**src/rtl/hazard_pkg.sv**
```systemverilog
// -----------------------------------------------------------------------------
// hazard_pkg
// Shared types for the pipeline hazard/forwarding controller:
//   state_t    - controller action of the previous cycle (RUN / STALL / FLUSH)
//   fwd_sel_t  - ALU operand select encoding used by the EX-stage operand mux
//   fwd_select - priority encoder for the forwarding source (MEM over WB)
// -----------------------------------------------------------------------------
package hazard_pkg;

    typedef enum logic [1:0] {
        RUN   = 2'd0,
        STALL = 2'd1,
        FLUSH = 2'd2
    } state_t;

    typedef enum logic [1:0] {
        FWD_REG = 2'b00,   // operand straight from the register bank
        FWD_MEM = 2'b01,   // alu_resultado_MEM
        FWD_WB  = 2'b10    // write_data_reg
    } fwd_sel_t;

    // The youngest producer (MEM) must win over the older one (WB).
    function automatic fwd_sel_t fwd_select(input logic mem_hit, input logic wb_hit);
        fwd_sel_t sel;
        if (mem_hit) begin
            sel = FWD_MEM;
        end else if (wb_hit) begin
            sel = FWD_WB;
        end else begin
            sel = FWD_REG;
        end
        return sel;
    endfunction

endpackage

```
**src/rtl/sat_counter.sv**
```systemverilog
// -----------------------------------------------------------------------------
// sat_counter
// W-bit up counter that sticks at all-ones instead of wrapping.
//   CLK, RESET : clock, synchronous active-high reset (q -> 0)
//   clr        : synchronous clear, wins over inc
//   inc        : count this cycle
//   q          : registered count
// -----------------------------------------------------------------------------
module sat_counter #(
    parameter int W = 32
) (
    input  logic         CLK,
    input  logic         RESET,
    input  logic         clr,
    input  logic         inc,
    output logic [W-1:0] q
);

    localparam logic [W-1:0] ALL_ONES = {W{1'b1}};
    localparam logic [W-1:0] ONE      = {{(W-1){1'b0}}, 1'b1};

    logic [W-1:0] q_q;
    logic [W-1:0] q_d;

    // Next count: clear first, then saturating increment.
    always_comb begin
        q_d = q_q;
        if (clr) begin
            q_d = {W{1'b0}};
        end else if (inc && (q_q != ALL_ONES)) begin
            q_d = q_q + ONE;
        end else begin
            q_d = q_q;
        end
    end

    // Count register.
    always_ff @(posedge CLK) begin
        if (RESET) begin
            q_q <= {W{1'b0}};
        end else begin
            q_q <= q_d;
        end
    end

    assign q = q_q;

endmodule

```
**src/rtl/hazard_unit.sv**
```systemverilog
// -----------------------------------------------------------------------------
// hazard_unit
// Hazard detection and operand-forwarding controller for the 5-stage pipeline.
// Inputs : CLK, RESET, ID/EX/MEM/WB register indices and write enables,
//          MemRead_EX, PCSrc (taken branch), cnt_clr.
// Outputs: pc_ena, ifid_ena, ifid/idex/exmem flush strobes, fwd_a/fwd_b
//          (combinational); state, four saturating perf counters and the
//          sticky stall watchdog wdog_err (registered).
// -----------------------------------------------------------------------------
module hazard_unit
    import hazard_pkg::*;
#(
    parameter int REG_W        = 5,
    parameter int CNT_W        = 32,
    parameter int FWD_EN       = 1,
    parameter int BRANCH_STAGE = 1,
    parameter int MAX_STALL    = 7
) (
    input  logic             CLK,
    input  logic             RESET,
    input  logic [REG_W-1:0] rs1_ID,
    input  logic [REG_W-1:0] rs2_ID,
    input  logic             use_rs1_ID,
    input  logic             use_rs2_ID,
    input  logic [REG_W-1:0] rs1_EX,
    input  logic [REG_W-1:0] rs2_EX,
    input  logic [REG_W-1:0] wrin_EX,
    input  logic [REG_W-1:0] wrin_MEM,
    input  logic [REG_W-1:0] wrin_WB,
    input  logic             RegWrite_EX,
    input  logic             RegWrite_MEM,
    input  logic             RegWrite_WB,
    input  logic             MemRead_EX,
    input  logic             PCSrc,
    input  logic             cnt_clr,
    output logic             pc_ena,
    output logic             ifid_ena,
    output logic             ifid_flush,
    output logic             idex_flush,
    output logic             exmem_flush,
    output logic [1:0]       fwd_a,
    output logic [1:0]       fwd_b,
    output logic [1:0]       state,
    output logic [CNT_W-1:0] cyc_cnt,
    output logic [CNT_W-1:0] stall_cnt,
    output logic [CNT_W-1:0] flush_cnt,
    output logic [CNT_W-1:0] ret_cnt,
    output logic             wdog_err
);

    localparam int              RUN_W     = $clog2(MAX_STALL + 1);
    localparam logic [RUN_W-1:0] STALL_LIM = MAX_STALL[RUN_W-1:0];
    localparam logic [RUN_W-1:0] RUN_ONE   = {{(RUN_W-1){1'b0}}, 1'b1};

    // A producer only counts when it really writes a register other than x0.
    function automatic logic hit(input logic [REG_W-1:0] src,
                                 input logic [REG_W-1:0] dst,
                                 input logic             we);
        return we && (dst != {REG_W{1'b0}}) && (src == dst);
    endfunction

    logic       id_hit_ex_s, id_hit_mem_s, id_hit_wb_s;
    logic       stall_req_s;
    logic       stall_act_s;
    fwd_sel_t   fwd_a_s, fwd_b_s;

    state_t     state_q;
    logic [RUN_W-1:0] stall_run_q, stall_run_d;
    logic       wdog_q, wdog_d;

    // Source-vs-destination compares and the stall request.
    always_comb begin
        id_hit_ex_s  = (use_rs1_ID && hit(rs1_ID, wrin_EX,  RegWrite_EX))  ||
                       (use_rs2_ID && hit(rs2_ID, wrin_EX,  RegWrite_EX));
        id_hit_mem_s = (use_rs1_ID && hit(rs1_ID, wrin_MEM, RegWrite_MEM)) ||
                       (use_rs2_ID && hit(rs2_ID, wrin_MEM, RegWrite_MEM));
        id_hit_wb_s  = (use_rs1_ID && hit(rs1_ID, wrin_WB,  RegWrite_WB))  ||
                       (use_rs2_ID && hit(rs2_ID, wrin_WB,  RegWrite_WB));
        // The register bank has no write-through, so a WB collision stalls
        // even when forwarding covers the EX/MEM cases.
        if (FWD_EN != 0) begin
            stall_req_s = (MemRead_EX && id_hit_ex_s) || id_hit_wb_s;
        end else begin
            stall_req_s = id_hit_ex_s || id_hit_mem_s || id_hit_wb_s;
        end
        // A taken branch squashes the stalled instruction, so no stall then.
        stall_act_s = stall_req_s && !PCSrc && !RESET;
    end

    // Forwarding selects for the EX operands.
    always_comb begin
        if (FWD_EN != 0) begin
            fwd_a_s = fwd_select(hit(rs1_EX, wrin_MEM, RegWrite_MEM),
                                 hit(rs1_EX, wrin_WB,  RegWrite_WB));
            fwd_b_s = fwd_select(hit(rs2_EX, wrin_MEM, RegWrite_MEM),
                                 hit(rs2_EX, wrin_WB,  RegWrite_WB));
        end else begin
            fwd_a_s = FWD_REG;
            fwd_b_s = FWD_REG;
        end
    end

    // Pipeline enables, flush strobes and operand selects.
    always_comb begin
        pc_ena      = 1'b1;
        ifid_ena    = 1'b1;
        ifid_flush  = 1'b0;
        idex_flush  = 1'b0;
        exmem_flush = 1'b0;
        fwd_a       = fwd_a_s;
        fwd_b       = fwd_b_s;
        if (RESET) begin
            pc_ena      = 1'b0;
            ifid_ena    = 1'b0;
            ifid_flush  = 1'b1;
            idex_flush  = 1'b1;
            exmem_flush = 1'b1;
            fwd_a       = FWD_REG;
            fwd_b       = FWD_REG;
        end else if (PCSrc) begin
            ifid_flush  = 1'b1;
            idex_flush  = 1'b1;
            // Resolved in MEM means the instruction in EX/MEM is wrong-path too.
            exmem_flush = (BRANCH_STAGE == 1);
        end else if (stall_req_s) begin
            pc_ena      = 1'b0;
            ifid_ena    = 1'b0;
            idex_flush  = 1'b1;
        end else begin
            pc_ena      = 1'b1;
            ifid_ena    = 1'b1;
        end
    end

    // Watchdog next state: consecutive-stall run length, saturating at the limit.
    always_comb begin
        stall_run_d = stall_run_q;
        if (stall_act_s) begin
            if (stall_run_q == STALL_LIM) begin
                stall_run_d = stall_run_q;
            end else begin
                stall_run_d = stall_run_q + RUN_ONE;
            end
        end else begin
            stall_run_d = {RUN_W{1'b0}};
        end
        wdog_d = wdog_q || (stall_run_d == STALL_LIM);
    end

    // Controller FSM plus watchdog registers.
    always_ff @(posedge CLK) begin
        if (RESET) begin
            state_q     <= RUN;
            stall_run_q <= {RUN_W{1'b0}};
            wdog_q      <= 1'b0;
        end else begin
            if (PCSrc) begin
                state_q <= FLUSH;
            end else if (stall_req_s) begin
                state_q <= STALL;
            end else begin
                state_q <= RUN;
            end
            stall_run_q <= stall_run_d;
            wdog_q      <= wdog_d;
        end
    end

    assign state    = state_q;
    assign wdog_err = wdog_q;

    sat_counter #(.W(CNT_W)) u_cyc_cnt (
        .CLK(CLK), .RESET(RESET), .clr(cnt_clr), .inc(1'b1),        .q(cyc_cnt)
    );
    sat_counter #(.W(CNT_W)) u_stall_cnt (
        .CLK(CLK), .RESET(RESET), .clr(cnt_clr), .inc(stall_act_s), .q(stall_cnt)
    );
    sat_counter #(.W(CNT_W)) u_flush_cnt (
        .CLK(CLK), .RESET(RESET), .clr(cnt_clr), .inc(PCSrc),       .q(flush_cnt)
    );
    sat_counter #(.W(CNT_W)) u_ret_cnt (
        .CLK(CLK), .RESET(RESET), .clr(cnt_clr), .inc(RegWrite_WB), .q(ret_cnt)
    );

endmodule

```
**config.mk**
```make
export PLATFORM = ihp-sg13g2
export DESIGN_NAME = hazard_unit
export DESIGN_NICKNAME = d
export VERILOG_FILES = /design/src/rtl/hazard_pkg.sv /design/src/rtl/sat_counter.sv /design/src/rtl/hazard_unit.sv
export SDC_FILE = /design/constraint.sdc
export NUM_CORES = 1
export LEC_CHECK = 0
export ABC_AREA = 1
export BUFFER_PORTS_ARGS = -buffer_cell sg13g2_buf_2
export CAP_MARGIN = 20
export CORE_ASPECT_RATIO = 0.8
export CORE_MARGIN = 20
export CORE_UTILIZATION = 50
export CTS_CLUSTER_SIZE = 8
export DETAILED_ROUTE_END_ITERATION = 6
export PLACE_DENSITY = 0.86
export SLEW_MARGIN = 20
export SYNTH_ARGS = -nofsm -noshare
export SYNTH_HDL_FRONTEND = slang
export SYNTH_SLANG_ARGS = --single-unit
```
**constraint.sdc**
```tcl
create_clock -name CLK -period 2.46 [get_ports CLK]
set_input_delay 0.615 -clock CLK [delete_from_list [all_inputs] [get_ports CLK]]
set_output_delay 0.615 -clock CLK [all_outputs]
set_load 0.1 [all_outputs]
```
==> results of run 1 <==
==> worst reg2reg max path, stage delays in order (launching register included) <==
cell and delay [ns]:
dfrbpq_2 0.19, nand3_1 0.14, nor2_2 0.14, nand2_2 0.08
nor2b_2 0.09, nand2_2 0.09, nor2b_2 0.08, buf_1 0.10
nand2_2 0.08, nor2_2 0.08, nand4_1 0.20, nor2_2 0.13
nand4_1 0.17, nor4_2 0.16, nand4_1 0.19, nor3_2 0.13
nand3_1 0.11, buf_4 0.11, nand2_2 0.06, buf_2 0.10
buf_8 0.09, nand2_1 0.06, a21oi_1 0.11
==> cells in the final DEF (no fill, tap or decap), types with 15 or more instances in the layout <==
master    Yosys  layout
a21oi_1      49      41
buf_1        27     154
buf_16        0      19
buf_2         3     197
buf_8         4      47
dfrbpq_1    134     119
dfrbpq_2      0      15
inv_1       106     106
nand2_1      84      69
nand2_2      12      27
nand3_1      46      46
nand4_1      25      25
nor2_1      156      98
nor2_2       30      88
nor2b_1      24      21
nor3_1       65      58
nor3_2       30      37
tiehi         1     134
xnor2_1      48      48
xor2_1       33      33
==> per-stage QoR <==
step	cells	hold slack [ns]	area (sq um)	total power, mW
after floorplan	1083	0.277	15200	3.23
after global placement	1296	0.287	17000	3.31
after detailed placement	1296	0.295	17000	3.31
after CTS	1424	0.302	19200	6.07
after global routing	1472	0.320	20100	6.28
final	1472	0.300	20100	6.13
==> area by class of cell <==
cell class	instances	area [sq um]	area share
clock inverters	6	32.7	0.00162
tie cells	134	973	0.0484
repair buffers	370	3430	0.171
inverters	107	599	0.0298
multi-input cells	668	6950	0.346
flip-flops and latches	134	6590	0.328
clock buffers	53	1530	0.0762
==> cell usage after synthesis, drive strengths merged <==
library cell	number
a21oi	55
a221oi	10
and2	9
and3	7
buf	40
dfrbpq	134
inv	107
nand2	96
nand2b	11
nand3	46
nand3b	1
nand4	25
nor2	186
nor2b	27
nor3	95
nor4	8
o21ai	11
tiehi	1
xnor2	48
xor2	33
==> power by group <==
| part | switching (mW) | internal (mW) |
|---|---|---|
| Clock | 0.844 | 1.95 |
| Sequential | 0.0143 | 2.98 |
| Combinational | 0.235 | 0.111 |
| Total | 1.09 | 5.04 |
==> what timing repair did <==
action	in CTS	in global routing
setup buffers	69	68
setup endpoints to repair	58	125
gates resized for setup	18	116
pin swaps	9	39
==> sequential cells by signal, indices dropped and copies added (netlist names) <==
| signal | cells |
|---|---|
| u_flush_cnt.q | 32 |
| wdog_err | 1 |
| stall_run_q | 3 |
| u_cyc_cnt.q | 32 |
| u_ret_cnt.q | 32 |
| state | 2 |
| u_stall_cnt.q | 32 |
==> layer usage <==
metal,global-route usage,wire length (um),share of wire,vias up
Metal4,0.0116,2940,0.076,8
Metal3,0.155,15000,0.39,386
Metal2,0.268,20400,0.53,3717
Metal5,0,48,0.0012,-
Metal1,-,-,-,4091
==> cell families (layout without fill, tap and decap cells) <==
kind of cell / Yosys count / in the layout / synth area share
xor gates and xnor gates: 81 / 81 / 0.0833
buffers and inverters: 147 / 536 / 0.0700
and+or+nand+nor: 511 / 511 / 0.326
other: 1 / 134 / 0.000514
AOI/OAI and AO/OA: 76 / 76 / 0.0550
DFF: 134 / 134 / 0.465
==> path summary, 6_finish.rpt <==
check	from	end	slack, ns	depth (start not counted)
setup / recovery	u_stall_cnt.q[2]$_SDFFE_PP0P_	u_stall_cnt.q[18]$_SDFFE_PP0P_	-0.39	22
hold reg to reg	wdog_err$_SDFF_PP0_	wdog_err$_SDFF_PP0_	0.30	2
setup reg to reg	u_stall_cnt.q[2]$_SDFFE_PP0P_	u_stall_cnt.q[18]$_SDFFE_PP0P_	-0.39	22
hold / removal	wdog_err$_SDFF_PP0_	wdog_err$_SDFF_PP0_	0.30	2
==> metrics.yaml, run 1 <==
layout_setup_ws_ns: -0.394
grt_usage: 0.105
synthDistinctLibCells: 30
synthToLayoutAreaGrowth_pct: 42.5
critPathBufInv: 4
leakagePower_nw: 632
grt_max_degree: 17
finalSetupViolCount: 32
syn_avg_cell_area_sq_um: 14.9
synth_area_sq_um: 14100
timing.slew.headroom: 0.878
viasPerCell: 5.57
antenna_found_initial: 0
cts.hold.buffers_added: 0
diodes: 0
grt_pass1_wl_um: 52800
ant_nets: 0
cts_sinks: 134
layout-drive-gt1-share: 0.317
powerDensity_nw_per_um2: 305
drv_slew: 0
finalCoreUtilization: 0.727
row_count: 39
hold_violations: 0
end_kind: "flip-flop"
cp_slowest_cell: "nand4_1"
crit_top_cell: "nand2_2"
ioPinCount: 185
wl_per_cell_um: 26.1
cts_htree_levels: 5
maxCapViolCount: 0
insertion_delay_ns: 0.37
final.min_clock_period_ns: 2.85
drv_fanout: 1
port_buffers: 184
drt-pass1-iter-count: 5
violations: "max-fanout violations, negative setup slack"
synth_cells: 950
clkTransAtPathRegs_ns: 0.03
core_area_sq_um: 27700
period_share: 1.16
cts_inserted_buffers: 49
status: "finished with violations"
dp_hpwl_um: 24200
grt_pass1_vias: 7771
yosysWarnings: 1
synth_top_area_share: 0.465
path_cells: "nand3_1, nor2_2, nand2_2, nor2b_2, nand2_2, nor2b_2, buf_1, nand2_2, nor2_2, nand4_1, nor2_2, nand4_1, nor4_2, nand4_1, nor3_2, nand3_1, buf_4, nand2_2, buf_2, buf_8, nand2_1, a21oi_1"
clockBufferDepth: 3
start_util: 0.510
hold_path.class: "reg -> reg"
crit_type: "reg -> reg"
die_w_um: 228
crit_family: "simple AND/OR/NAND/NOR gates"
taps: 0
critPathLaunchType: "flip-flop"
post-place-ws_ns: -0.0822
dr_total_vias: 8202
drc_errors: 0
max_stage_delay_ns: 0.20
crit_required_ns: 2.69
grt-ovfl-total: 0
dieHeight_um: 190
wl_um: 38500
gp_congestion: 0.530
cts_tree: "done"
finalClockSkew_ns: 0.00642
finalSetupTns_ns: -10.88
crit_fanout: 8
worstPathArrival_ns: 3.08
ir_worst_vdd_mv: 5.22
synth_seq_area_share: 0.465
yosys-top-cells-area: "dfrbpq_1 (46%), nor2_1 (8.0%), xnor2_1 (4.9%)"
clock.fmax_mhz: 350
worst_pin_slew_ns: 0.306
synth_seq_cells: 134
fillers: 1181
nets: 1509
synth_area_leader_cell: "dfrbpq_1"
dieArea_sq_um: 43400
cts_root_buf: "buf_8"
rsz0062_at_grt: "true"
drt_iter0_markers: 561
No activity file was read; power rests on OpenSTA's default activity.
==> run 2: changes to the inputs <==
- GPL_TIMING_DRIVEN: unset -> 0
- SETUP_SLACK_MARGIN: unset -> 0.2
==> metrics.yaml, run 2 (synthesis gave the netlist of run 1 again) <==
status: "finished with violations"
violations: "max-fanout violations, negative setup slack"
hold_path.class: "reg -> reg"
mostFrequentLayoutCells: "buf_1 (390), buf_2 (267), tiehi (134)"
layout_setup_ws_ns: -1.11  # -0.712 ns
grt_pass1_vias: 9829  # +26%
crit_cells: 38  # +73%
layout-drive-gt1-share: 0.389  # +0.0715
leakagePower_nw: 479  # -24%
synthToLayoutAreaGrowth_pct: 72.4
wl_per_cell_um: 35.4  # +36%
max_stage_delay_ns: 0.21  # about the same
final.min_clock_period_ns: 3.57  # +0.712 ns
rsz0062_at_grt: "true"
maxCapViolCount: 0  # unchanged
insertion_delay_ns: 0.38  # about the same
clockBufferDepth: 3  # unchanged
dp_hpwl_um: 25600  # +6.1%
diodes: 0  # unchanged
drt-pass1-iter-count: 5  # unchanged
critPathBufInv: 31  # +27
finalSetupViolCount: 93  # +190%
nets: 1859  # +23%
dr_total_vias: 11600  # +41%
hold_path_depth: 2  # unchanged
cts.hold.buffers_added: 0  # unchanged
crit_type: "reg -> reg"
drt_iter0_markers: 1381  # +150%
clock.fmax_mhz: 280  # -20%
critPathLaunchType: "flip-flop"
fillers: 710  # -40%
cp_slowest_cell: "dfrbpq_2"
start_util: 0.510  # unchanged
dieArea_sq_um: 43400  # unchanged
end_kind: "flip-flop"
period_share: 1.45  # +0.290
taps: 0  # unchanged
wl_metal3_um: 24600  # +64%
instances_no_fill: 1824  # +24%
final_common_cell: "buf_1"
grt_max_degree: 17  # unchanged
ioPinCount: 185  # unchanged
antenna_found_initial: 0  # unchanged
drv_fanout: 1  # unchanged
die_w_um: 228  # unchanged
finalClockSkew_ns: 0.0187  # +0.0123 ns
drc_errors: 0  # unchanged
cts_inserted_buffers: 49  # unchanged
clkTransAtPathRegs_ns: 0.03  # about the same
gp_congestion: 0.539  # +1.7%
core_area_sq_um: 27700  # unchanged
timing.slew.headroom: 0.840  # -0.0383
drv_slew: 0  # unchanged
crit_required_ns: 2.70  # about the same
row_count: 39  # unchanged
hold_violations: 0  # unchanged
cts_tree: "done"
ant_nets: 0  # unchanged
grt_pass1_wl_um: 75700  # +43%
crit_fanout: 2  # -6
dieHeight_um: 190  # unchanged
powerDensity_nw_per_um2: 263  # -14%
crit_top_cell: "buf_1"
crit_family: "buffers and inverters"
wl_um: 64600  # +68%
worstPathArrival_ns: 3.80  # +0.72 ns
top_layer_used: "Metal5"
grt-ovfl-total: 0  # unchanged
power_mw: 6.39  # +4.2%
wl_metal2_um: 27800  # +36%
wl_metal4_um: 11600  # +290%
finalSetupTns_ns: -54.15  # -43.27 ns
cts_htree_levels: 5  # unchanged
port_buffers: 178  # -3.3%
viasPerCell: 6.33  # +14%
ir_worst_vdd_mv: 8.66  # +66%
grt_usage: 0.156  # +0.0507
worst_pin_slew_ns: 0.402  # +0.0962 ns
cts_sinks: 134  # unchanged
dp_cells: 1291  # -0.39%
cts_root_buf: "buf_8"
reg2reg_depth: 38  # +73%
-- run 2: cell type report --
type / instances / area, sq um / share of cell area
multi-input combinational: 668 / 7480 / 0.307
sequential: 134 / 6600 / 0.271
timing repair buffer: 680 / 6430 / 0.264
clock buffer: 55 / 1550 / 0.0636
tie: 134 / 973 / 0.0399
buffer: 40 / 640 / 0.0263
inverter: 107 / 640 / 0.0263
clock inverter: 6 / 32.7 / 0.00134
-- run 2: repair_timing --
item | in CTS | in global routing
setup buffers | 346 | 126
gates resized for setup | 147 | 251
gates cloned | 0 | 0
pin swaps | 87 | 100
setup endpoints to repair | 122 | 125
-- run 2: path summary, 6_finish.rpt --
check	startpoint	end	slack, ns
hold / removal	u_cyc_cnt.q[25]$_SDFFE_PP0P_	u_cyc_cnt.q[25]$_SDFFE_PP0P_	0.30
setup / recovery	u_stall_cnt.q[2]$_SDFFE_PP0P_	u_stall_cnt.q[6]$_SDFFE_PP0P_	-1.11
hold reg to reg	u_cyc_cnt.q[25]$_SDFFE_PP0P_	u_cyc_cnt.q[25]$_SDFFE_PP0P_	0.30
setup reg to reg	u_stall_cnt.q[2]$_SDFFE_PP0P_	u_stall_cnt.q[6]$_SDFFE_PP0P_	-1.11
-- run 2: tightest hold or removal path: stages, from the launching register on --
cell      delay (ns)
dfrbpq_1        0.19
a21oi_2         0.05
nor3_2          0.03
-- run 2: layer usage --
metal	GRT usage	vias to the layer above
Metal1	-	4802
Metal2	0.391	5328
Metal4	0.0342	106
Metal3	0.221	1317
Metal5	0	-
-- run 2: metrics by stage --
stage / area (sq um) / utilization / hold slack, ns / worst slack [ns]
after floorplan: 15400 / - / 0.277 / -0.266
final: 24300 / 0.880 / 0.304 / -1.11
after CTS: 22300 / 0.805 / 0.305 / -0.230
after detailed placement: 17300 / 0.624 / 0.296 / -0.726
after global placement: 17000 / 0.616 / 0.289 / -0.390
after global routing: 24300 / 0.880 / 0.321 / -1.20
-- run 2: power by group --
part	internal (mW)	switching, mW
Clock	1.96	0.979
Combinational	0.155	0.302
Sequential	2.97	0.0184
==> run 3: changes to the inputs <==
- SKIP_CTS_REPAIR_TIMING: unset -> 1
==> metrics.yaml, run 3 (synthesis gave the netlist of run 1 again) <==
status: "finished with violations"
violations: "max-fanout violations, negative setup slack"
clock.fmax_mhz: 309  # +10%
final.min_clock_period_ns: 3.24  # -0.329 ns
hold_path.class: "reg -> reg"
wl_per_cell_um: 28.9  # -18%
multiInputGateArea_sq_um: 7520  # +0.48%
finalSetupTns_ns: -43.74  # +10.41 ns
viasPerCell: 5.82  # -8.2%
cts_sinks: 134  # unchanged
fillers: 962  # +35%
grt_pass1_vias: 7223  # -27%
clockBufferDepth: 3  # unchanged
drt_iter0_markers: 664  # -52%
worst_pin_slew_ns: 0.311  # -0.0911 ns
ant_nets: 0  # unchanged
use_metal4: 0.00183  # -0.0324
antenna_found_initial: 0  # unchanged
critPathLaunchType: "flip-flop"
reg2reg_depth: 22  # -42%
grt_max_degree: 17  # unchanged
end_kind: "flip-flop"
nets: 1592  # -14%
taps: 0  # unchanged
port_buffers: 178  # unchanged
layout_setup_ws_ns: -0.778  # +0.329 ns
mostFrequentLayoutCells: "buf_1 (228), buf_2 (187), tiehi (134)"
worstPathArrival_ns: 3.47  # -0.33 ns
grt_usage: 0.0994  # -0.0565
synthToLayoutAreaGrowth_pct: 55.5
drt-pass1-iter-count: 5  # unchanged
final_area_sq_um: 22000  # -9.8%
cp-endpoint: "u_stall_cnt.q[0]$_SDFFE_PP0P_"
maxCapViolCount: 0  # unchanged
seqCellArea_sq_um: 6600  # unchanged
ff2ff_setup_slack_ns: -0.78  # +0.33 ns
final_common_cell: "buf_1"
dpl-instance-area_sq_um: 17300  # unchanged
insertion_delay_ns: 0.37  # about the same
timing.slew.headroom: 0.876  # +0.0363
hold_violations: 0  # unchanged
crit_required_ns: 2.69  # about the same
hold_ws_ns: 0.299  # -0.00460 ns
core_area_sq_um: 27700  # unchanged
globalRoute.busiestLayer: "Metal2"
cts_tree: "done"
crit_fanout: 8  # +6
clkTransAtPathRegs_ns: 0.03  # about the same
drv_slew: 0  # unchanged
timing.rr.end: "u_stall_cnt.q[0]$_SDFFE_PP0P_"
cts_root_buf: "buf_8"
grt-ovfl-total: 0  # unchanged
die_w_um: 228  # unchanged
finalClockSkew_ns: 0.00643  # -0.0123 ns
reg2reg_from: "u_stall_cnt.q[1]$_SDFFE_PP0P_"
metal2_usage: 0.254  # -0.137
rsz0062_at_grt: "true"
finalSetupViolCount: 70  # -25%
leakagePower_nw: 568  # +19%
row_count: 39  # unchanged
drc_errors: 0  # unchanged
drv_fanout: 1  # unchanged
cts_htree_levels: 5  # unchanged
grt_pass1_wl_um: 49600  # -34%
layout-drive-gt1-share: 0.390  # +0.00179
dp_hpwl_um: 25600  # unchanged
dieArea_sq_um: 43400  # unchanged
cts_inserted_buffers: 49  # unchanged
post-place-ws_ns: -0.726  # unchanged
dieHeight_um: 190  # unchanged
wl_um: 45100  # -30%
ioPinCount: 185  # unchanged
dr_total_vias: 9055  # -22%
ir_worst_vdd_mv: 7.40  # -15%
start_util: 0.510  # unchanged
gp_congestion: 0.539  # unchanged
diodes: 0  # unchanged
crit_type: "reg -> reg"
grtUsagemetal3: 0.153  # -0.0682
powerDensity_nw_per_um2: 285  # +8.4%
cp-startpoint: "u_stall_cnt.q[1]$_SDFFE_PP0P_"
period_share: 1.32  # -0.134
## run 3: cell count changes in the layout (fill, tap and decap cells not counted), moves of 3 or more
cell     previous run  this run
buf_1             390       228
buf_2             267       187
buf_8              80        54
nor3_1             32        24
nor3_2             63        71
a21oi_1            21        24
a21oi_2            34        31
nor2_1             73        76
nor2_2            113       110
## run 3: how the worst min path moves through the flow
stage / to / cells past startpoint / slack (ns) / startpoint
2_1_floorplan: stall_run_q[2]$_SDFF_PP0_ / 2 / 0.28 / stall_run_q[2]$_SDFF_PP0_
3_3_place_gp: u_cyc_cnt.q[1]$_SDFFE_PP0P_ / 2 / 0.29 / u_cyc_cnt.q[1]$_SDFFE_PP0P_
3_5_place_dp: u_cyc_cnt.q[18]$_SDFFE_PP0P_ / 2 / 0.30 / u_cyc_cnt.q[18]$_SDFFE_PP0P_
4_1_cts: u_cyc_cnt.q[18]$_SDFFE_PP0P_ / 2 / 0.30 / u_cyc_cnt.q[18]$_SDFFE_PP0P_
5_1_grt: wdog_err$_SDFF_PP0_ / 2 / 0.32 / wdog_err$_SDFF_PP0_
6_report: wdog_err$_SDFF_PP0_ / 2 / 0.30 / wdog_err$_SDFF_PP0_
## run 3: per-stage QoR
stage / util / total power [mW] / std cells
4_1_cts: 0.681 / 6.13 / 1352
3_5_place_dp: 0.624 / 3.34 / 1291
2_1_floorplan: - / 3.24 / 1083
5_1_grt: 0.793 / 6.39 / 1557
6_report: 0.793 / 6.25 / 1557
3_3_place_gp: 0.616 / 3.32 / 1261
## run 3: worst max-delay path, cell delays in order (launching register included)
cell and delay [ns]:
dfrbpq_2 0.21, nand3_1 0.19, nor2_2 0.14, nand2_2 0.10, nor2b_2 0.09, nand2_2 0.08, nor2b_2 0.10, nand2_2 0.09
nor2_2 0.09, nand4_1 0.13, buf_2 0.13, nor2_2 0.10, nand4_1 0.16, nor4_2 0.28, nand4_1 0.26, nor3_2 0.21
nand3_1 0.15, buf_4 0.13, nand2_2 0.09, buf_8 0.12, buf_16 0.08, xor2_1 0.11, nor2_1 0.05
## run 3: final cells by class
type | count | share of cell area
Buffer | 40 | 0.0294
Clock inverter | 6 | 0.00149
Tie cell | 134 | 0.0443
Timing Repair Buffer | 413 | 0.182
Multi-Input combinational cell | 668 | 0.343
Sequential cell | 134 | 0.301
Inverter | 107 | 0.0295
Clock buffer | 55 | 0.0705
## run 3: where the power goes
group          switching (mW)  internal, mW  total, mW
logic                   0.267         0.154      0.422
clock network           0.876          1.96       2.84
registers              0.0153          2.98       2.99
## run 3: routing by layer
metal   wire length [um]  share of wire
Metal2             23600           0.52
Metal3             17300           0.38
Metal4              4210          0.093
Metal5                18        0.00040
